This design was run with modified .lib files in place of the original ASAP7 PDK's. Gate delays, capacitances and power were changed (see the excerpt below), so these are not the results of the original ASAP7. The PDK's .lef, .gds and wire RC files are unchanged.

===== config.mk =====
export PLATFORM = asap7
export DESIGN_NAME = elevator_call_register_flat
export DESIGN_NICKNAME = d
export VERILOG_FILES = /design/src/rtl/elevator_call_register_if.sv /design/src/rtl/elevator_call_register.sv /design/src/flat_wrapper.sv
export SDC_FILE = /design/constraint.sdc
export NUM_CORES = 1
export LEC_CHECK = 0
export BUFFER_PORTS_ARGS = -buffer_cell BUFx2_ASAP7_75t_R
export CAP_MARGIN = 20
export CORE_UTILIZATION = 55
export CORNER = WC
export CTS_CLUSTER_DIAMETER = 5
export DETAILED_ROUTE_END_ITERATION = 8
export PLACE_DENSITY = 0.83
export SYNTH_ARGS = -nofsm -noshare
export SYNTH_HDL_FRONTEND = slang
export SYNTH_SLANG_ARGS = --single-unit
export WC_NLDM_LIB_FILES = /design/modified/asap7sc7p5t_AO_RVT_SS_nldm_211120.lib /design/modified/asap7sc7p5t_INVBUF_RVT_SS_nldm_220122.lib /design/modified/asap7sc7p5t_OA_RVT_SS_nldm_211120.lib /design/modified/asap7sc7p5t_SIMPLE_RVT_SS_nldm_211120.lib /design/modified/asap7sc7p5t_SEQ_RVT_SS_nldm_220123.lib

===== constraint.sdc =====
# times in ps, capacitances in fF
create_clock -name clk -period 700 [get_ports clk]
set_input_delay 70 -clock clk [delete_from_list [all_inputs] [get_ports clk]]
set_output_delay 70 -clock clk [all_outputs]
set_load 1 [all_outputs]

===== src/rtl/elevator_call_register_if.sv =====
// Button / call-request bundle between the car panel front end and the
// elevator sequencing FSM. The master side drives the raw buttons and car
// status; the slave side (the call register) returns clean request levels.
interface elevator_call_register_if #(
  parameter int NUM_FLOORS = 8
);
  localparam int CNT_W = $clog2(NUM_FLOORS + 1);

  logic [NUM_FLOORS-1:0] btn_raw;
  logic                  open_raw;
  logic                  close_raw;
  logic                  door_open;
  logic [2:0]            car_floor;
  logic                  floor_valid;
  logic                  cancel_all;

  logic [NUM_FLOORS-1:0] req;
  logic                  open_cmd;
  logic                  close_cmd;
  logic                  req_any;
  logic [CNT_W-1:0]      req_count;

  modport master (
    output btn_raw, open_raw, close_raw, door_open, car_floor, floor_valid, cancel_all,
    input  req, open_cmd, close_cmd, req_any, req_count
  );

  modport slave (
    input  btn_raw, open_raw, close_raw, door_open, car_floor, floor_valid, cancel_all,
    output req, open_cmd, close_cmd, req_any, req_count
  );
endinterface


===== src/rtl/elevator_call_register.sv =====
// Elevator call register: synchronises and debounces the car buttons, latches
// one call per floor on each fresh press, and drops a call once the car stands
// at that floor with the doors open. Door open/close requests pass through as
// debounced levels, with open taking precedence over close.
module elevator_call_register #(
  parameter int NUM_FLOORS      = 8,
  parameter int DEBOUNCE_CYCLES = 4,
  parameter int DB_W            = 3
) (
  input  logic                        clk,
  input  logic                        rst,
  elevator_call_register_if.slave     bus
);

  localparam int NIN   = NUM_FLOORS + 2;   // floor buttons, then open, then close
  localparam int CNT_W = $clog2(NUM_FLOORS + 1);
  localparam logic [DB_W-1:0] DB_TC = DB_W'(DEBOUNCE_CYCLES - 1);

  logic [NIN-1:0]        raw;
  logic [NIN-1:0]        s1;
  logic [NIN-1:0]        s2;
  logic [NIN-1:0]        db;
  logic [DB_W-1:0]       cnt [NIN];
  logic [NUM_FLOORS-1:0] db_q;

  logic [NUM_FLOORS-1:0] req_q;
  logic                  open_q;
  logic                  close_q;

  logic [NUM_FLOORS-1:0] set_mask;
  logic [NUM_FLOORS-1:0] clr_mask;
  logic [CNT_W-1:0]      pop;

  assign raw = {bus.close_raw, bus.open_raw, bus.btn_raw};

  // Two-flop synchroniser plus per-input debounce: db only follows s2 after
  // DEBOUNCE_CYCLES consecutive mismatching samples.
  always_ff @(posedge clk) begin
    if (rst) begin
      s1   <= '0;
      s2   <= '0;
      db   <= '0;
      db_q <= '0;
      for (int i = 0; i < NIN; i++) cnt[i] <= '0;
    end else begin
      s1   <= raw;
      s2   <= s1;
      db_q <= db[NUM_FLOORS-1:0];
      for (int i = 0; i < NIN; i++) begin
        if (s2[i] == db[i]) begin
          cnt[i] <= '0;
        end else if (cnt[i] == DB_TC) begin
          db[i]  <= s2[i];
          cnt[i] <= '0;
        end else begin
          cnt[i] <= cnt[i] + 1'b1;
        end
      end
    end
  end

  // Only a fresh debounced press sets a call, so a held button cannot
  // re-register a call that was served or cancelled while it was held.
  assign set_mask = db[NUM_FLOORS-1:0] & ~db_q;

  // Serve the floor the car is level at with doors open. Floors at or beyond
  // NUM_FLOORS never match a bit, so they clear nothing.
  always_comb begin
    clr_mask = '0;
    for (int i = 0; i < NUM_FLOORS; i++) begin
      if (bus.door_open && bus.floor_valid && (int'(bus.car_floor) == i)) clr_mask[i] = 1'b1;
    end
  end

  // Call latches and door commands; cancel beats clear beats set.
  always_ff @(posedge clk) begin
    if (rst) begin
      req_q   <= '0;
      open_q  <= 1'b0;
      close_q <= 1'b0;
    end else begin
      if (bus.cancel_all) req_q <= '0;
      else                req_q <= (req_q | set_mask) & ~clr_mask;
      open_q  <= db[NUM_FLOORS];
      close_q <= db[NUM_FLOORS+1] & ~db[NUM_FLOORS];
    end
  end

  // Popcount of the latched calls; combinational so it tracks req directly.
  always_comb begin
    pop = '0;
    for (int i = 0; i < NUM_FLOORS; i++) pop = pop + CNT_W'(req_q[i]);
  end

  assign bus.req       = req_q;
  assign bus.open_cmd  = open_q;
  assign bus.close_cmd = close_q;
  assign bus.req_any   = |req_q;
  assign bus.req_count = pop;

endmodule


===== src/flat_wrapper.sv =====
// flat-port wrapper written by rule: the top's interface ports become plain ports
module elevator_call_register_flat 
#(
  parameter int NUM_FLOORS      = 8,
  parameter int DEBOUNCE_CYCLES = 4,
  parameter int DB_W            = 3
)
  (clk, rst, bus_btn_raw, bus_open_raw, bus_close_raw, bus_door_open, bus_car_floor, bus_floor_valid, bus_cancel_all, bus_req, bus_open_cmd, bus_close_cmd, bus_req_any, bus_req_count);
  elevator_call_register_if #(.NUM_FLOORS(NUM_FLOORS)) bus_i ();
  input  logic clk;
  input  logic rst;
  input wire logic [$bits(bus_i.btn_raw)-1:0] bus_btn_raw;
  input wire logic [$bits(bus_i.open_raw)-1:0] bus_open_raw;
  input wire logic [$bits(bus_i.close_raw)-1:0] bus_close_raw;
  input wire logic [$bits(bus_i.door_open)-1:0] bus_door_open;
  input wire logic [$bits(bus_i.car_floor)-1:0] bus_car_floor;
  input wire logic [$bits(bus_i.floor_valid)-1:0] bus_floor_valid;
  input wire logic [$bits(bus_i.cancel_all)-1:0] bus_cancel_all;
  output wire logic [$bits(bus_i.req)-1:0] bus_req;
  output wire logic [$bits(bus_i.open_cmd)-1:0] bus_open_cmd;
  output wire logic [$bits(bus_i.close_cmd)-1:0] bus_close_cmd;
  output wire logic [$bits(bus_i.req_any)-1:0] bus_req_any;
  output wire logic [$bits(bus_i.req_count)-1:0] bus_req_count;
  assign bus_i.btn_raw = bus_btn_raw;
  assign bus_i.open_raw = bus_open_raw;
  assign bus_i.close_raw = bus_close_raw;
  assign bus_i.door_open = bus_door_open;
  assign bus_i.car_floor = bus_car_floor;
  assign bus_i.floor_valid = bus_floor_valid;
  assign bus_i.cancel_all = bus_cancel_all;
  assign bus_req = bus_i.req;
  assign bus_open_cmd = bus_i.open_cmd;
  assign bus_close_cmd = bus_i.close_cmd;
  assign bus_req_any = bus_i.req_any;
  assign bus_req_count = bus_i.req_count;
  elevator_call_register #(.NUM_FLOORS(NUM_FLOORS), .DEBOUNCE_CYCLES(DEBOUNCE_CYCLES), .DB_W(DB_W)) u_core (.clk(clk), .rst(rst), .bus(bus_i));
endmodule

===== asap7_excerpts/config.mk =====
# From asap7/config.mk (excerpt)
# A value set with ?= is a default, which the design's own settings replace.
export DONT_USE_CELLS          = *x1p*_ASAP7* *xp*_ASAP7*
export DONT_USE_CELLS          += SDF* ICG*
export IO_PLACER_H             ?= M4
export IO_PLACER_V             ?= M5
export MIN_ROUTING_LAYER       ?= M2
export MIN_CLK_ROUTING_LAYER   ?= M4
export MAX_ROUTING_LAYER       ?= M7

===== asap7_excerpts/tech.lef =====
# From asap7/lef/asap7_tech_1x_201209.lef (excerpt)
LAYER M2
  TYPE ROUTING ;
  DIRECTION HORIZONTAL ;
  WIDTH 0.018 ;
  PITCH 0.045 0.036 ;
END M2
LAYER M3
  TYPE ROUTING ;
  DIRECTION VERTICAL ;
  PITCH 0.036 ;
  WIDTH 0.018 ;
END M3
LAYER M4
  TYPE ROUTING ;
  DIRECTION HORIZONTAL ;
  PITCH 0.048 ;
  WIDTH 0.024 ;
END M4
LAYER M5
  TYPE ROUTING ;
  DIRECTION VERTICAL ;
  PITCH 0.048 ;
  WIDTH 0.024 ;
END M5
LAYER M6
  TYPE ROUTING ;
  DIRECTION HORIZONTAL ;
  PITCH 0.064 ;
  WIDTH 0.032 ;
END M6
LAYER M7
  TYPE ROUTING ;
  DIRECTION VERTICAL ;
  PITCH 0.064 ;
  WIDTH 0.032 ;
  TYPE ROUTING ;
  DIRECTION VERTICAL ;
END M7
# From asap7/lef/asap7sc7p5t_28_R_1x_220121a.lef (excerpt)
SITE asap7sc7p5t
  CLASS CORE ;
  SIZE 0.054 BY 0.270 ;
END asap7sc7p5t

===== asap7_excerpts/setRC.tcl =====
# From asap7/setRC.tcl (excerpt)
# kohm/um and fF/um, for estimates until the routed wires are extracted.
set_layer_rc -layer M2 -resistance 4.62311E-02 -capacitance 1.84542E-01
set_layer_rc -layer M3 -resistance 3.63251E-02 -capacitance 1.53955E-01
set_layer_rc -layer M4 -resistance 2.03083E-02 -capacitance 1.89434E-01
set_layer_rc -layer M5 -resistance 1.93005E-02 -capacitance 1.71593E-01
set_layer_rc -layer M6 -resistance 1.18619E-02 -capacitance 1.76146E-01
set_layer_rc -layer M7 -resistance 1.25311E-02 -capacitance 1.47030E-01
set_wire_rc -signal -resistance 3.23151E-02 -capacitance 1.73323E-01
set_wire_rc -clock -resistance 5.13971E-02 -capacitance 1.44549E-01

===== asap7_excerpts/modified/cells.lib =====
/* modified .lib (not the original values) */
/* An excerpt, not the whole library; the values are the modified ones that the flow read. It holds,
   for a selection of cell families, the type with the most instances after synthesis (run 1). It
   also covers part of the worst setup path after layout (run 1). Delay tables are given for some
   arcs of that path, cut to the rows and columns near its slews and loads. Where several tables fit
   an arc's edges, the slowest sets its delay; tables that set no delay on this path are left out.
   The other tables are samples, cut to their first index points. Units and nominal conditions, the
   same in each file, are given once. Everything else is left out. */
/* /design/modified/asap7sc7p5t_AO_RVT_SS_nldm_211120.lib (modified) */
library (asap7sc7p5t_AO_RVT_SS_nldm_211120) {
  delay_model : table_lookup;
  capacitive_load_unit (1,ff);
  leakage_power_unit : "1pW";
  time_unit : "1ps";
  voltage_unit : "1V";
  nom_voltage : 0.63;
  lu_table_template (delay_template_7x7_x1) {
    variable_1 : input_net_transition;
    variable_2 : total_output_net_capacitance;
  }
  cell (AO21x1_ASAP7_75t_R) {
    area : 0.08748;
    leakage_power () {
      value : 1627.48;
    }
    pin (Y) {
      direction : output;
      function : "(A1 * A2) + (B)";
      timing () {
        related_pin : "A1";
        timing_sense : positive_unate;
        timing_type : combinational;
        cell_rise (delay_template_7x7_x1) {
          index_1 ("5, 10, 20");
          index_2 ("0.72, 1.44, 2.88");
          values ( \
            "20.1149, 24.3952, 32.2813", \
            "21.1443, 25.4271, 33.312", \
            "23.1352, 27.3901, 35.2775" \
          );
        }
      }
    }
    pin (A1) {
      direction : input;
      capacitance : 0.504216;
      rise_capacitance : 0.504216;
      fall_capacitance : 0.496919;
    }
    pin (A2) {
      direction : input;
      capacitance : 0.517687;
      rise_capacitance : 0.517454;
      fall_capacitance : 0.517687;
    }
    pin (B) {
      direction : input;
      capacitance : 0.518558;
      rise_capacitance : 0.514834;
      fall_capacitance : 0.518558;
    }
  }
}
/* /design/modified/asap7sc7p5t_INVBUF_RVT_SS_nldm_220122.lib (modified) */
library (asap7sc7p5t_INVBUF_RVT_SS_nldm_211120) {
  lu_table_template (delay_template_7x7_x1) {
    variable_1 : input_net_transition;
    variable_2 : total_output_net_capacitance;
  }
  cell (BUFx2_ASAP7_75t_R) {
    area : 0.0729;
    leakage_power () {
      value : 2055.63;
    }
    pin (Y) {
      direction : output;
      function : "A";
      timing () {
        related_pin : "A";
        timing_sense : positive_unate;
        timing_type : combinational;
        cell_rise (delay_template_7x7_x1) {
          index_1 ("10, 20");
          index_2 ("1.44, 2.88, 5.76");
          values ( \
            "17.0977, 20.5566, 26.7714", \
            "19.433, 22.8608, 29.1459" \
          );
        }
      }
    }
    pin (A) {
      direction : input;
      capacitance : 0.410265;
      rise_capacitance : 0.410265;
      fall_capacitance : 0.410164;
    }
  }
  cell (INVx1_ASAP7_75t_R) {
    area : 0.04374;
    leakage_power () {
      value : 650.585;
    }
    pin (Y) {
      direction : output;
      function : "!A";
      timing () {
        related_pin : "A";
        timing_sense : negative_unate;
        timing_type : combinational;
        cell_fall (delay_template_7x7_x1) {
          index_1 ("20, 40");
          index_2 ("0.72, 1.44");
          values ( \
            "7.1935, 9.32213", \
            "9.69997, 12.7081" \
          );
        }
      }
    }
    pin (A) {
      direction : input;
      capacitance : 0.44565;
      rise_capacitance : 0.44565;
      fall_capacitance : 0.445146;
    }
  }
}
/* /design/modified/asap7sc7p5t_OA_RVT_SS_nldm_211120.lib (modified) */
library (asap7sc7p5t_OA_RVT_SS_nldm_211120) {
  lu_table_template (delay_template_7x7_x1) {
    variable_1 : input_net_transition;
    variable_2 : total_output_net_capacitance;
  }
  cell (OA211x2_ASAP7_75t_R) {
    area : 0.11664;
    leakage_power () {
      value : 2536.53;
    }
    pin (Y) {
      direction : output;
      function : "(A1 * B * C) + (A2 * B * C)";
      timing () {
        related_pin : "A1";
        timing_sense : positive_unate;
        timing_type : combinational;
        cell_rise (delay_template_7x7_x1) {
          index_1 ("5, 10");
          index_2 ("1.44, 2.88, 5.76");
          values ( \
            "22.7003, 26.615, 33.1679", \
            "23.5328, 27.4379, 33.9988" \
          );
        }
      }
    }
    pin (A1) {
      direction : input;
      capacitance : 0.38464;
      rise_capacitance : 0.382546;
      fall_capacitance : 0.38464;
    }
    pin (A2) {
      direction : input;
      capacitance : 0.409193;
      rise_capacitance : 0.409193;
      fall_capacitance : 0.40881;
    }
    pin (B) {
      direction : input;
      capacitance : 0.310201;
      rise_capacitance : 0.310201;
      fall_capacitance : 0.305945;
    }
    pin (C) {
      direction : input;
      capacitance : 0.318883;
      rise_capacitance : 0.318883;
      fall_capacitance : 0.313029;
    }
  }
}
/* /design/modified/asap7sc7p5t_SIMPLE_RVT_SS_nldm_211120.lib (modified) */
library (asap7sc7p5t_SIMPLE_RVT_SS_nldm_211120) {
  lu_table_template (delay_template_7x7_x1) {
    variable_1 : input_net_transition;
    variable_2 : total_output_net_capacitance;
  }
  power_lut_template (power_template_7x7_x1) {
    variable_1 : input_transition_time;
    variable_2 : total_output_net_capacitance;
  }
  cell (AND3x1_ASAP7_75t_R) {
    area : 0.08748;
    leakage_power () {
      value : 1357.02;
    }
    pin (Y) {
      direction : output;
      function : "(A * B * C)";
      timing () {
        related_pin : "A";
        timing_sense : positive_unate;
        timing_type : combinational;
        cell_rise (delay_template_7x7_x1) {
          index_1 ("5, 10, 20");
          index_2 ("0.72, 1.44, 2.88");
          values ( \
            "27.8322, 32.8953, 41.679", \
            "28.8828, 33.916, 42.7248", \
            "31.2909, 36.339, 45.1416" \
          );
        }
      }
      internal_power () {
        related_pin : "C";
        rise_power (power_template_7x7_x1) {
          index_1 ("5, 10");
          index_2 ("0.72, 1.44");
          values ( \
            "0.121964, 0.126496", \
            "0.119054, 0.123485" \
          );
        }
      }
    }
    pin (A) {
      direction : input;
      capacitance : 0.466368;
      rise_capacitance : 0.464989;
      fall_capacitance : 0.466368;
    }
    pin (B) {
      direction : input;
      capacitance : 0.434463;
      rise_capacitance : 0.434463;
      fall_capacitance : 0.426686;
    }
    pin (C) {
      direction : input;
      capacitance : 0.433792;
      rise_capacitance : 0.433792;
      fall_capacitance : 0.424512;
    }
  }
  cell (FAx1_ASAP7_75t_R) {
    area : 0.20412;
    leakage_power () {
      value : 3650.07;
    }
    pin (CON) {
      direction : output;
      function : "(!A * !B) + (!A * !CI) + (!B * !CI)";
    }
    pin (SN) {
      direction : output;
      function : "(A * B * !CI) + (A * !B * CI) + (!A * B * CI) + (!A * !B * !CI)";
      timing () {
        related_pin : "CI";
        timing_sense : non_unate;
        timing_type : combinational;
        cell_fall (delay_template_7x7_x1) {
          index_1 ("10, 20");
          index_2 ("0.72, 1.44, 2.88, 5.76");
          values ( \
            "31.0133, 43.0269, 66.6749, 113.863", \
            "32.5684, 44.5336, 68.1512, 115.388" \
          );
        }
      }
    }
    pin (A) {
      direction : input;
      capacitance : 1.56372;
      rise_capacitance : 1.56372;
      fall_capacitance : 1.56065;
    }
    pin (B) {
      direction : input;
      capacitance : 1.71099;
      rise_capacitance : 1.71004;
      fall_capacitance : 1.71099;
    }
    pin (CI) {
      direction : input;
      capacitance : 1.29837;
      rise_capacitance : 1.29409;
      fall_capacitance : 1.29837;
    }
  }
  cell (NAND2x1_ASAP7_75t_R) {
    area : 0.08748;
    leakage_power () {
      value : 662.935;
    }
    pin (Y) {
      direction : output;
      function : "(!A) + (!B)";
      timing () {
        related_pin : "A";
        timing_sense : negative_unate;
        timing_type : combinational;
        cell_rise (delay_template_7x7_x1) {
          index_1 ("5, 10");
          index_2 ("0.72, 1.44");
          values ( \
            "13.2847, 17.497", \
            "14.7439, 18.9924" \
          );
        }
      }
    }
    pin (A) {
      direction : input;
      capacitance : 0.832409;
      rise_capacitance : 0.832409;
      fall_capacitance : 0.803178;
    }
    pin (B) {
      direction : input;
      capacitance : 0.832;
      rise_capacitance : 0.831917;
      fall_capacitance : 0.832;
    }
  }
  cell (NOR2x1_ASAP7_75t_R) {
    area : 0.08748;
    leakage_power () {
      value : 865.619;
    }
    pin (Y) {
      direction : output;
      function : "(!A * !B)";
      timing () {
        related_pin : "A";
        timing_sense : negative_unate;
        timing_type : combinational;
        cell_rise (delay_template_7x7_x1) {
          index_1 ("5, 10");
          index_2 ("0.72, 1.44, 2.88");
          values ( \
            "9.62184, 12.8304, 19.1775", \
            "10.748, 13.9804, 20.3536" \
          );
        }
      }
      internal_power () {
        related_pin : "B";
        rise_power (power_template_7x7_x1) {
          index_1 ("5, 10");
          index_2 ("0.72, 1.44");
          values ( \
            "0.238154, 0.24162", \
            "0.231768, 0.235926" \
          );
        }
      }
    }
    pin (A) {
      direction : input;
      capacitance : 1.10004;
      rise_capacitance : 1.06832;
      fall_capacitance : 1.10004;
    }
    pin (B) {
      direction : input;
      capacitance : 1.11812;
      rise_capacitance : 1.11812;
      fall_capacitance : 1.1161;
    }
  }
  cell (OR4x1_ASAP7_75t_R) {
    area : 0.10206;
    leakage_power () {
      value : 1456.46;
    }
    pin (Y) {
      direction : output;
      function : "(A) + (B) + (C) + (D)";
      timing () {
        related_pin : "A";
        timing_sense : positive_unate;
        timing_type : combinational;
        cell_rise (delay_template_7x7_x1) {
          index_1 ("5, 10");
          index_2 ("0.72, 1.44, 2.88");
          values ( \
            "14.6932, 18.4127, 25.5383", \
            "16.1216, 19.8417, 27.0061" \
          );
        }
      }
    }
    pin (A) {
      direction : input;
      capacitance : 0.46535;
      rise_capacitance : 0.46535;
      fall_capacitance : 0.462983;
    }
    pin (B) {
      direction : input;
      capacitance : 0.428299;
      rise_capacitance : 0.422924;
      fall_capacitance : 0.428299;
    }
    pin (C) {
      direction : input;
      capacitance : 0.424917;
      rise_capacitance : 0.418275;
      fall_capacitance : 0.424917;
    }
    pin (D) {
      direction : input;
      capacitance : 0.440955;
      rise_capacitance : 0.432844;
      fall_capacitance : 0.440955;
    }
  }
  cell (XOR2x2_ASAP7_75t_R) {
    area : 0.16038;
    leakage_power () {
      value : 3489.02;
    }
    pin (Y) {
      direction : output;
      function : "(A * !B) + (!A * B)";
      timing () {
        related_pin : "B";
        timing_sense : negative_unate;
        timing_type : combinational;
        when : "A";
        cell_rise (delay_template_7x7_x1) {
          index_1 ("20, 40, 80");
          index_2 ("1.44, 2.88");
          values ( \
            "45.2979, 50.3836", \
            "50.9433, 56.0149", \
            "59.3623, 64.4212" \
          );
        }
      }
    }
    pin (A) {
      direction : input;
      capacitance : 0.771002;
      rise_capacitance : 0.712991;
      fall_capacitance : 0.771002;
    }
    pin (B) {
      direction : input;
      capacitance : 0.820052;
      rise_capacitance : 0.820052;
      fall_capacitance : 0.812768;
    }
  }
}
/* /design/modified/asap7sc7p5t_SEQ_RVT_SS_nldm_220123.lib (modified) */
library (asap7sc7p5t_SEQ_RVT_SS_nldm_220123) {
  lu_table_template (delay_template_7x7) {
    variable_1 : input_net_transition;
    variable_2 : total_output_net_capacitance;
  }
  power_lut_template (passive_power_template_7x1) {
    variable_1 : input_transition_time;
  }
  cell (DFFHQNx1_ASAP7_75t_R) {
    area : 0.2916;
    leakage_power () {
      value : 4250.12;
    }
    pin (QN) {
      direction : output;
      function : "IQN";
      timing () {
        related_pin : "CLK";
        timing_sense : non_unate;
        timing_type : rising_edge;
        cell_fall (delay_template_7x7) {
          index_1 ("10, 20, 40, 80");
          index_2 ("2.88, 5.76");
          values ( \
            "74.6424, 90.0688", \
            "77.5659, 92.9985", \
            "83.0987, 98.5341", \
            "91.705, 107.139" \
          );
        }
      }
    }
    pin (CLK) {
      direction : input;
      capacitance : 0.442172;
      rise_capacitance : 0.442101;
      fall_capacitance : 0.442172;
      internal_power () {
        when : "(!D * !QN)";
        fall_power (passive_power_template_7x1) {
          index_1 ("5, 10, 20");
          values ( \
            "0.744648, 0.741178, 0.734418" \
          );
        }
      }
    }
    pin (D) {
      direction : input;
      capacitance : 0.519479;
      rise_capacitance : 0.519479;
      fall_capacitance : 0.51347;
    }
    ff (IQN,IQNN) {
      clocked_on : "CLK";
      next_state : "!D";
    }
  }
}

The following results are with the modified .lib, not the original.
* Yosys cells after proc, flatten, opt, wreduce, memory -nomap -nowiden
Memories as Yosys holds them, arrays and structs flattened. Index checks and enable logic that the tools add are counted.
Word-level totals: bits in registers 48, memory bits (writable) 30, bits of input ports 18, word-level logic and storage cells 280, memories kept 1
Memories:
- u_core.cnt | depth 10, bits a word 3, rd ports 10, clocked after Yosys merged registers in 0, wr ports 10, RTL line elevator_call_register.sv:23 | logic [DB_W-1:0] cnt [NIN];
Operators by class: $add $sub $neg 17, equal/unequal tests 27, mux-type cells 150, bitwise operators 47, reduce and logical (&&, ||, !) cells 22
Operators by type and width (count):
- $mux W1 | 120
- $mux W3 | 30
- $eq A3 B2 Y1 const B | 12
- $add A3 B1 Y3 const B | 10
- $or A1 B1 Y1 | 30
- $add A4 B1 Y4 | 6
- $reduce_and A2 Y1 | 10
- $and A8 B8 Y8 | 2
- $not A8 Y8 | 2
- $eq A3 B3 Y1 const B | 4
- $not A1 Y1 | 11
- $eq A1 B1 Y1 | 10
- $logic_and A1 B1 Y1 | 9
- $or A8 B8 Y8 | 1
- $reduce_or A8 Y1 | 1
- $eq A3 B1 Y1 const B | 1
- $logic_not A3 Y1 | 1
- $add A1 B1 Y2 | 1
- $reduce_or A2 Y1 | 1
- $and A1 B1 Y1 | 1

* Logic depth before layout (Yosys ltp)
Gate-level depths: netlist (run 1). An unclocked memory read counts as a cell.
word-level depth 8, depth in mapped cells 8, depth with buffers taken out 8

* Worst setup path before layout (run 1)
Ideal clock, no wire load.
path type flip-flop to output port, from register u_core.req_q[1] (netlist: u_core.bus.req[1]), to output bus_req_count[2], arrival time 279.9 ps, data required time 630.0 ps, path slack 350.1 ps, stages on the path, launching flop included 9, buffers on the path 0, cell sequence DFFHQNx1 XOR2x2 FAx1 FAx1 INVx1 FAx1 INVx1 FAx1 XNOR2x1
Between the ends: word-level cells in the longest chain between the ends 7
RTL lines:
- start: declaration | RTL line elevator_call_register.sv:26 | logic [NUM_FLOORS-1:0] req_q;
- start signal: assignment | RTL line elevator_call_register.sv:83 | else req_q <= (req_q | set_mask) & ~clr_mask;
- $add A1 B1 Y2 | RTL line elevator_call_register.sv:92 | for (int i = 0; i < NUM_FLOORS; i++) pop = pop + CNT_W'(req_q[i]);
- $add A4 B1 Y4 (6 in a row) | RTL line elevator_call_register.sv:92
- end: declaration | RTL line flat_wrapper.sv:23 | output wire logic [$bits(bus_i.req_count)-1:0] bus_req_count;
Every way passes these cells.

* Final worst setup path (run 1)
Ends and elaborated chain as after synthesis.

* Use of the excerpt's cells after synthesis (run 1)
Cells by type:
- DFFHQNx1 | count 78, area of all instances 22.745 sq um
- INVx1 | count 47, area of all instances 2.056 sq um
- AND3x1 | count 31, area of all instances 2.712 sq um
- NOR2x1 | count 30, area of all instances 2.624 sq um
- AO21x1 | count 17, area of all instances 1.487 sq um
- XOR2x2 | count 15, area of all instances 2.406 sq um
- OA211x2 | count 15, area of all instances 1.750 sq um
- BUFx2 | count 11, area of all instances 0.802 sq um
- OR4x1 | count 10, area of all instances 1.021 sq um
- FAx1 | count 4, area of all instances 0.816 sq um
- NAND2x1 | count 3, area of all instances 0.262 sq um
- types not in the excerpt (15) | count 54, area of all instances 6.255 sq um
- all cells | count 315, area of all instances 44.936 sq um

* Cell delays on the worst setup path of the routed design (run 1)
With extracted wires. A load is pins plus wire; the timer also models wire resistance, so a delay can differ from the table's value at that load.
Launch: path type flip-flop to output port, clock arrival at the launching flip-flop 58.2 ps
Arc by arc:
- DFFHQNx1 | pins CLK -> QN, edges rise -> fall, wire delay to the input 0.0 ps, slew at the input 39.3 ps, load 2.92 fF, arc delay 83.1 ps, arrival at the output 141.2 ps
- XOR2x2 | pins B -> Y, edges fall -> rise, wire delay to the input 0.2 ps, slew at the input 45.1 ps, load 1.42 fF, arc delay 51.9 ps, arrival at the output 193.3 ps
- FAx1 | pins CI -> SN, edges rise -> fall, wire delay to the input 0.1 ps, slew at the input 17.0 ps, load 1.56 fF, arc delay 45.7 ps, arrival at the output 239.2 ps
- FAx1 | pins CI -> SN, edges fall -> rise, wire delay to the input 0.2 ps, slew at the input 43.2 ps, load 0.63 fF, arc delay 32.1 ps, arrival at the output 271.5 ps
- INVx1 | pins A -> Y, edges rise -> fall, wire delay to the input 0.1 ps, slew at the input 30.5 ps, load 1.41 fF, arc delay 11.0 ps, arrival at the output 282.5 ps
- FAx1 | pins CI -> CON, edges fall -> rise, wire delay to the input 0.1 ps, slew at the input 11.7 ps, load 1.05 fF, arc delay 18.4 ps, arrival at the output 301.1 ps
- INVx1 | pins A -> Y, edges rise -> fall, wire delay to the input 0.1 ps, slew at the input 35.1 ps, load 1.33 fF, arc delay 11.4 ps, arrival at the output 312.5 ps
- FAx1 | pins CI -> CON, edges fall -> rise, wire delay to the input 0.1 ps, slew at the input 11.9 ps, load 1.44 fF, arc delay 21.3 ps, arrival at the output 333.8 ps
- XNOR2x1 | pins A -> Y, edges rise -> rise, wire delay to the input 0.1 ps, slew at the input 38.5 ps, load 0.52 fF, arc delay 31.4 ps, arrival at the output 365.3 ps
- BUFx2 | pins A -> Y, edges rise -> rise, wire delay to the input 0.0 ps, slew at the input 19.2 ps, load 1.14 fF, arc delay 18.5 ps, arrival at the output 383.9 ps
At the end point: arrival time 384.0 ps, data required time 630.0 ps, path slack 246.0 ps

The following results are with the modified .lib, not the original.
==> metrics, run 1 <==
outcome finished clean; register area share after synthesis 0.506; Synth Instances 315; crit path max-delay cell type DFFHQNx1; area leader, netlist DFFHQNx1; yosys warns 1; FFs w/ async S/R, synth 0; Post-Syn Area 44.9 um^2; FF-to-FF setup slack 508 ps; pwr dens 5370 mW/mm^2; Skew-Pair Late Insertion Delay 59 ps; routability cong. 0.517; post-route minimum period 454 ps; Setup crit end kind output pin; synth top area cells DFFHQNx1 (51%), AND3x1 (6.0%), NOR2x1 (5.8%); worst r2r src u_core.db[8]; Clock Tree Root BUFx2; Yosys reg bits 78; largest net degree at the start of global routing 51; 1st-iter DRT viols 46; total routed wirelength 549 um; area grow syn2layout 9.64%; Syn Area/Cell 0.143 um^2; Pleak 689 nW; Maximum Capacitance Violations 0; worst path buffer plus inverter count 3; gr ovfl total 0; # rows 33; area fraction of the dominant cell type after synthesis 0.506; kind of critical path flip-flop to output pin; worst-path cell chain XOR2x2 -> FAx1 -> FAx1 -> INVx1 -> FAx1 -> INVx1 -> FAx1 -> XNOR2x1 -> BUFx2; Slew headroom 0.551; Fill cells 412; IO buf count 32; Yosys cell types 26; Top cell by count, worst path FAx1; Post-CTS Repair Setup Buffers 0; cells on worst reg2reg path 3; Die Y 11.0 um; CP Launch Type flip-flop; Final Hold Fails 0; number of setup violations in the final report 0; fmax 2200 MHz; number of global-route vias before repair 2277; RSZ-0062 raised after global routing false; Clock Sink Count 78; worst slew pin tran 144 ps; # hold bufs at CTS 0; CTS tree built; Post-synth top cells DFFHQNx1 (78), INVx1 (47), AND3x1 (31), NOR2x1 (30); Post-DP HPWL 407 um; crit path from u_core.bus.req[1]; gr usage total 0.0610; HP Start bus_btn_raw[7]; die width 11.0 um; cell area after placement 46.8 um^2; Gates resized, CTS repair 0; TritonRoute pass-1 iters 3; Final nets 357; ANT cells 0; count leader, synth DFFHQNx1; average wire per standard cell 1.35 um; CP Data Arrival Time 384 ps; first-pass GRT wire length 962 um; Period Utilization, post-route 0.649; cell area after layout 49.3 um^2; Die ar. 122 um^2; max-slew violations 0; final antenna-violating net count 0; H-tree depth 3; total CTS buffers 9; vias per cell 5.78; Via Count 2348; Syn Nets 337; Core ar. 79.9 um^2; cell depth of the worst setup path 9; setup TNS 0 ps; share of layout cells above drive strength 1 0.309; Clock Path Buffers 2; Post-synth top flop DFFHQNx1; CP Max Fanout 5; Worst VDD drop 0.00186 V; Fin Clk Skew 6.07 ps; Initial Utilization 0.563; CP required 630 ps; cell family with most CP delay adder cells; Hold/Removal Path Class primary input to flip-flop; hold_ws 25.7 ps; WHS Endpoint u_core.s1[7]; clock slew at reported path FFs 42 ps; CP peak stage delay 83 ps; DRC viols 0; I/O pins 33; r2r endpoint u_core.cnt[8][2]; hold depth 2
## registers in the layout (all words and copies together), names as in the netlist
signal                count
u_core.db                10
u_core.db_q               8
u_core.bus.close_cmd      1
u_core.bus.open_cmd       1
u_core.cnt               30
u_core.bus.req            8
u_core.s2                10
u_core.s1                10
## routing by layer
| metal | wire [um] | up-vias | track usage |
|---|---|---|---|
| M7 | 0 | - | 0 |
| M6 | 0 | 0 | 0 |
| M5 | 18 | 0 | 0.0263 |
| M4 | 43 | 20 | 0.0266 |
| M3 | 258 | 92 | 0.115 |
| M2 | 228 | 1227 | 0.133 |
| M1 | - | 1009 | - |
## stage by stage
stage	worst slack [ps]	utilization	power [mW]	cells
CTS	241	0.617	0.266	406
detailed placement	312	0.586	0.190	390
floorplan	350	-	0.189	315
global route	224	0.617	0.270	406
global placement	327	0.586	0.190	390
finish	246	0.617	0.265	406
## where the power goes
part	internal, mW	switching (mW)	leakage [nW]
sequential	0.173	0.00128	273
clock	0.0452	0.0366	39.0
combinational	0.00484	0.00342	378
## worst max path at each step
stage / end
finish: bus_req_count[2]
global route: bus_req_count[2]
CTS: bus_req_count[2]
detailed placement: bus_req_count[2]
global placement: bus_req_count[2]
floorplan: bus_req_count[2]
## final cells by class
class | count | area, um^2 | area share
Sequential cell | 78 | 22.7 | 0.462
Multi-Input combinational cell | 166 | 17.6 | 0.358
Timing Repair Buffer | 32 | 2.33 | 0.0474
Inverter | 48 | 2.14 | 0.0435
Tap cell | 66 | 1.92 | 0.0391
Clock buffer | 11 | 1.53 | 0.0311
Clock inverter | 5 | 0.948 | 0.0192
## layout by cell type (no fill, tap or decap), types with 2 or more instances in the layout
cell,count
FAx1,4
NOR2x1,30
INVx1,47
AND2x2,17
OA211x2,15
AO21x1,17
AND3x1,31
XOR2x1,7
AND4x1,3
XOR2x2,15
BUFx24,2
OR2x2,6
OR3x1,2
NAND2x1,3
INVx5,2
DFFHQNx1,78
OR4x1,10
BUFx2,41
## cell families (layout without fill, tap and decap cells)
logic type | count (synthesis) | after routing | share of synthesized area
AND/OR/NAND/NOR | 105 | 105 | 0.210
flip-flops | 78 | 78 | 0.506
buffers and inverters | 71 | 96 | 0.101
AO/OA/AOI/OAI | 33 | 33 | 0.0759
XOR/XNOR | 24 | 24 | 0.0883
adder cells (fa/ha/maj) | 4 | 4 | 0.0182
No activity file was read; power rests on OpenSTA's default activity.
==> inputs of run 2 (changes only) <==
--- a/config.mk
+++ b/config.mk
@@ -7,7 +7,7 @@
 export LEC_CHECK = 0
 export BUFFER_PORTS_ARGS = -buffer_cell BUFx2_ASAP7_75t_R
 export CAP_MARGIN = 20
-export CORE_UTILIZATION = 55
+export CORE_UTILIZATION = 53
 export CORNER = WC
 export CTS_CLUSTER_DIAMETER = 5
 export DETAILED_ROUTE_END_ITERATION = 8
==> constraint.sdc (replaced) <==
# times in ps, capacitances in fF
create_clock -name clk -period 390 [get_ports clk]
set_input_delay 39 -clock clk [delete_from_list [all_inputs] [get_ports clk]]
set_output_delay 39 -clock clk [all_outputs]
set_load 1 [all_outputs]
The following results are with the modified .lib, not the original.
==> metrics, run 2 (synthesized netlist as in run 1, its figures left out) <==
post-route minimum period 398 ps; pwr dens 8760 mW/mm^2 (+63%); kind of critical path flip-flop to output pin; gr ovfl total 0 (unchanged); Clock Tree Root BUFx2; 1st-iter DRT viols 77 (+67%); footprint of the multi-input gates 17.6 um^2 (unchanged); total routed wirelength 552 um (+0.55%); Worst VDD drop 0.00240 V (+29%); Register Area 22.7 um^2 (unchanged); max-slew violations 0 (unchanged); first-pass GRT wire length 950 um (-1.2%); IO buf count 32 (unchanged); max reg flops 30 (unchanged); fin util 0.606 (-0.0113); Slew headroom 0.686 (+0.134); die width 11.2 um (+1.5%); Pleak 697 nW (+1.1%); DRC viols 0 (unchanged); HP Start bus_close_raw; total CTS buffers 9 (unchanged); CP Launch Type flip-flop; violated checks setup timing; share of layout cells above drive strength 1 0.336 (+0.0273); gr usage total 0.0588 (-0.00224); Final Hold Fails 0 (unchanged); final antenna-violating net count 0 (unchanged); CTS tree built; hold_ws 12.4 ps (-13.3 ps); Hold/Removal Path Class primary input to flip-flop; setup TNS -7.69 ps (-7.69 ps); I/O pins 33 (unchanged); Clock Path Buffers 2 (unchanged); Die Y 11.2 um (+1.5%); dpl ws 41.7 ps (-270 ps); outcome finished, violations left; Clock Sink Count 78 (unchanged); cell area after placement 46.9 um^2 (+0.19%); H-tree depth 3 (unchanged); Setup crit end kind output pin; worst r2r src u_core.db[8]; TritonRoute pass-1 iters 4 (+1); vias per cell 5.72 (-1.1%); Final nets 371 (+3.9%); worst slew pin tran 101 ps (-43.0 ps); CP required 351 ps (-279 ps); commonest non-fill, non-tap cell in the layout DFFHQNx1; commonest cells after routing, fill and taps aside DFFHQNx1 (78), BUFx2 (48), INVx1 (47); Maximum Capacitance Violations 0 (unchanged); Period Utilization, post-route 1.02; Via Count 2403 (+2.3%); CP Data Arrival Time 359 ps (-25 ps); cell area after layout 49.5 um^2 (+0.53%); number of setup violations in the final report 1 (+1); routability cong. 0.502 (-3.1%); Largest Register u_core.cnt; number of global-route vias before repair 2351 (+3.2%); crit path from u_core.bus.req[1]; fmax 2510 MHz; Post-DP HPWL 400 um (-1.6%); Skew-Pair Late Insertion Delay 58 ps (about the same); RSZ-0062 raised after global routing true; setup ws final -7.69 ps (-254 ps); average wire per standard cell 1.31 um (-2.8%); area grow syn2layout 10.2%; clock slew at reported path FFs 40 ps (-2 ps); Core ar. 81.8 um^2 (+2.4%); Initial Utilization 0.549 (-0.0132); CP Max Fanout 2 (-3); ANT cells 0 (unchanged); largest net degree at the start of global routing 51 (unchanged); # rows 33 (unchanged); Fill cells 431 (+4.6%); Fin Clk Skew 7.25 ps (+1.18 ps); Die ar. 126 um^2 (+3.1%)
==> run 2: cell type report <==
cell class | instances | share of cell area
Sequential cell | 78 | 0.459
Clock inverter | 5 | 0.0135
Timing Repair Buffer | 46 | 0.0698
Multi-Input combinational cell | 166 | 0.356
Tap cell | 66 | 0.0389
Clock buffer | 11 | 0.0191
Inverter | 48 | 0.0433
==> run 2: layer usage <==
metal | part of all wire | GRT usage | vias to the layer above | wire, um
M3 | 0.47 | 0.113 | 85 | 262
M7 | 0 | 0 | - | 0
M6 | 0 | 0 | 0 | 0
M4 | 0.071 | 0.0208 | 20 | 39
M5 | 0.034 | 0.0273 | 2 | 19
M1 | - | - | 1037 | -
M2 | 0.42 | 0.127 | 1259 | 230
==> run 2: metrics by stage <==
stage                     std cells  total power [mW]
after CTS                       419             0.435
after detailed placement        391             0.341
after global placement          391             0.340
after global routing            420             0.441
after floorplan                 315             0.338
final                           420             0.434
==> run 2: worst max-delay path, cell delays in order, from the launching register on <==
cell and delay (ps):
DFFHQNx1 71, XOR2x2 49, FAx1 42, FAx1 29, INVx1 10, FAx1 20, INVx1 12, FAx1 21
XNOR2x1 31, BUFx3 17
==> run 2: path summary, 6_finish.rpt <==
check | to | slack, ps | depth (start not counted)
worst max-delay path | bus_req_count[2] | -8 | 9
worst max register to register | u_core.cnt[8][2] | 198 | 3
worst min-delay path | u_core.s1[9] | 12 | 3
worst min register to register | u_core.s2[0] | 48 | 1
==> run 2: repair_timing <==
item | in CTS | in global routing
endpoints found under the hold margin | 10 | 0
setup endpoints to repair | 2 | 2
resized for setup | 1 | 2
setup buffers | 2 | 1
hold buffers | 10 | 0
==> run 2: power breakdown <==
part | leakage [nW] | internal (mW) | switching [mW]
clock network | 22.4 | 0.0426 | 0.0614
registers | 273 | 0.310 | 0.00233
logic | 402 | 0.0101 | 0.00638
==> inputs of run 3 (changes only) <==
==> constraint.sdc (replaced) <==
# times in ps, capacitances in fF
create_clock -name clk -period 390 [get_ports clk]
set_input_delay 19.5 -clock clk [delete_from_list [all_inputs] [get_ports clk]]
set_output_delay 19.5 -clock clk [all_outputs]
set_load 1 [all_outputs]
The following results are with the modified .lib, not the original.
==> metrics, run 3 (synthesized netlist as in run 1, its figures left out) <==
outcome finished clean; H-tree depth 3 (unchanged); Largest Register u_core.cnt; Via Count 2459 (+2.3%); post-route minimum period 377 ps (-21.2 ps); Clock Tree Root BUFx2; Pleak 719 nW (+3.2%); ANT cells 0 (unchanged); worst slew pin tran 146 ps (+45.2 ps); Period Utilization, post-route 0.965 (-0.0543); total CTS buffers 9 (unchanged); Hold/Removal Path Class primary input to flip-flop; number of setup violations in the final report 0 (-1); routability cong. 0.501 (-0.14%); FF-to-FF setup slack 197 ps (about the same); number of global-route vias before repair 2469 (+5.0%); Slew headroom 0.544 (-0.141); clock slew at reported path FFs 36 ps (-3 ps); hold_ws 6.30 ps (-6.11 ps); Clock Sink Count 78 (unchanged); DRC viols 0 (unchanged); IO buf count 32 (unchanged); RSZ-0062 raised after global routing true; share of layout cells above drive strength 1 0.353 (+0.0173); CP required 371 ps (+20 ps); die width 11.2 um (unchanged); kind of critical path flip-flop to output pin; Final Hold Fails 0 (unchanged); gr ovfl total 0 (unchanged); I/O pins 33 (unchanged); CP Data Arrival Time 357 ps (-2 ps); Fin Clk Skew 6.73 ps (-0.521 ps); Final nets 382 (+3.0%); dpl ws 62.5 ps (+20.8 ps); commonest non-fill, non-tap cell in the layout DFFHQNx1; Initial Utilization 0.549 (unchanged); Skew-Pair Late Insertion Delay 58 ps (about the same); TritonRoute pass-1 iters 3 (-1); # rows 33 (unchanged); Clock Path Buffers 2 (unchanged); pwr dens 9410 mW/mm^2 (+7.4%); setup ws final 13.5 ps (+21.2 ps); gr usage total 0.0607 (+0.00194); max-slew violations 0 (unchanged); Fill cells 420 (-2.6%); vias per cell 5.71 (-0.28%); crit path max-delay cell type DFFHQNx1; Post-DP HPWL 404 um (+1.0%); total routed wirelength 567 um (+2.7%); max reg flops 30 (unchanged); Maximum Capacitance Violations 0 (unchanged); fmax 2660 MHz (+5.6%); Top cell by count, worst path FAx1; Worst VDD drop 0.00390 V (+62%); worst-path cell chain XOR2x2 -> FAx1 -> FAx1 -> INVx1 -> FAx1 -> INVx1 -> FAx1 -> XNOR2x1 -> BUFx3; first-pass GRT wire length 990 um (+4.2%); area grow syn2layout 13.3%; largest net degree at the start of global routing 51 (unchanged); CP Launch Type flip-flop; fin util 0.622 (+0.0168); CP Max Fanout 2 (unchanged); CTS tree built; Die ar. 126 um^2 (unchanged); final antenna-violating net count 0 (unchanged); commonest cells after routing, fill and taps aside DFFHQNx1 (78), BUFx2 (63), INVx1 (48); Tot Pwr 0.479 mW (+10%); average wire per standard cell 1.32 um (about the same); Core ar. 81.8 um^2 (unchanged); 1st-iter DRT viols 62 (-19%); Setup crit end kind output pin; CP peak stage delay 72 ps (about the same); Die Y 11.2 um (unchanged); setup TNS 0 ps (+7.69 ps)
==> run 3: cell types whose count changed in the layout (fill, tap and decap cells not counted) <==
| cell | change |
|---|---|
| BUFx2 | +15 |
| BUFx24 | +2 |
| BUFx3 | -4 |
| BUFx6f | -1 |
| CKINVDCx5p33 | -1 |
| CKINVDCx6p67 | +1 |
| INVx1 | +1 |
| INVx3 | -1 |
| INVx5 | -1 |
==> run 3: through the flow <==
stage | instance area (um^2) | cells
2_1_floorplan | 44.9 | 315
3_3_place_gp | 46.8 | 390
3_5_place_dp | 46.8 | 390
4_1_cts | 50.9 | 431
5_1_grt | 50.9 | 431
6_report | 50.9 | 431
==> run 3: worst paths after layout <==
path / cells after the start / to / startpoint
worst max-delay path: 9 / bus_req_count[2] / u_core.bus.req[0]
worst min-delay path: 3 / u_core.bus.req[2] / bus_cancel_all
worst max register to register: 3 / u_core.cnt[8][2] / u_core.db[8]
worst min register to register: 1 / u_core.s2[1] / u_core.s1[1]
==> run 3: area by class of cell <==
class | instances | area, um^2 | area share
Sequential cell | 78 | 22.7 | 0.447
Multi-Input combinational cell | 166 | 17.6 | 0.347
Timing Repair Buffer | 57 | 4.20 | 0.0825
Inverter | 48 | 2.14 | 0.0421
Tap cell | 66 | 1.92 | 0.0378
Clock buffer | 12 | 1.68 | 0.0329
Clock inverter | 4 | 0.569 | 0.0112
==> run 3: per-layer routing <==
| layer | part of all wire | routed length, um | global-route usage | vias up |
|---|---|---|---|---|
| M7 | 0 | 0 | 0 | - |
| M6 | 0 | 0 | 0 | 0 |
| M5 | 0.030 | 17 | 0.0223 | 0 |
| M4 | 0.065 | 37 | 0.0240 | 20 |
| M3 | 0.48 | 273 | 0.119 | 76 |
| M2 | 0.42 | 238 | 0.132 | 1304 |
| M1 | - | - | - | 1059 |
==> run 3: timing repair <==
action                                  4_1_cts  5_1_grt
hold endpoints to repair                     13        0
endpoints found under the setup margin        1        1
hold buffers                                 23        0
pin swaps                                     0        0
resized for setup                             0        1
setup buffers                                 2        0
==> run 3: worst max-delay path, delay by kind of cell (launching register included) <==
family / cells / cell delay [ps]
XOR/XNOR: 2 / 79
flip-flops: 1 / 72
adder cells (fa/ha/maj): 4 / 111
buffers and inverters: 3 / 39
==> run 3: where the power goes <==
group | internal [mW] | switching (mW)
clock network | 0.0848 | 0.0626
registers | 0.310 | 0.00231
logic | 0.0116 | 0.00669
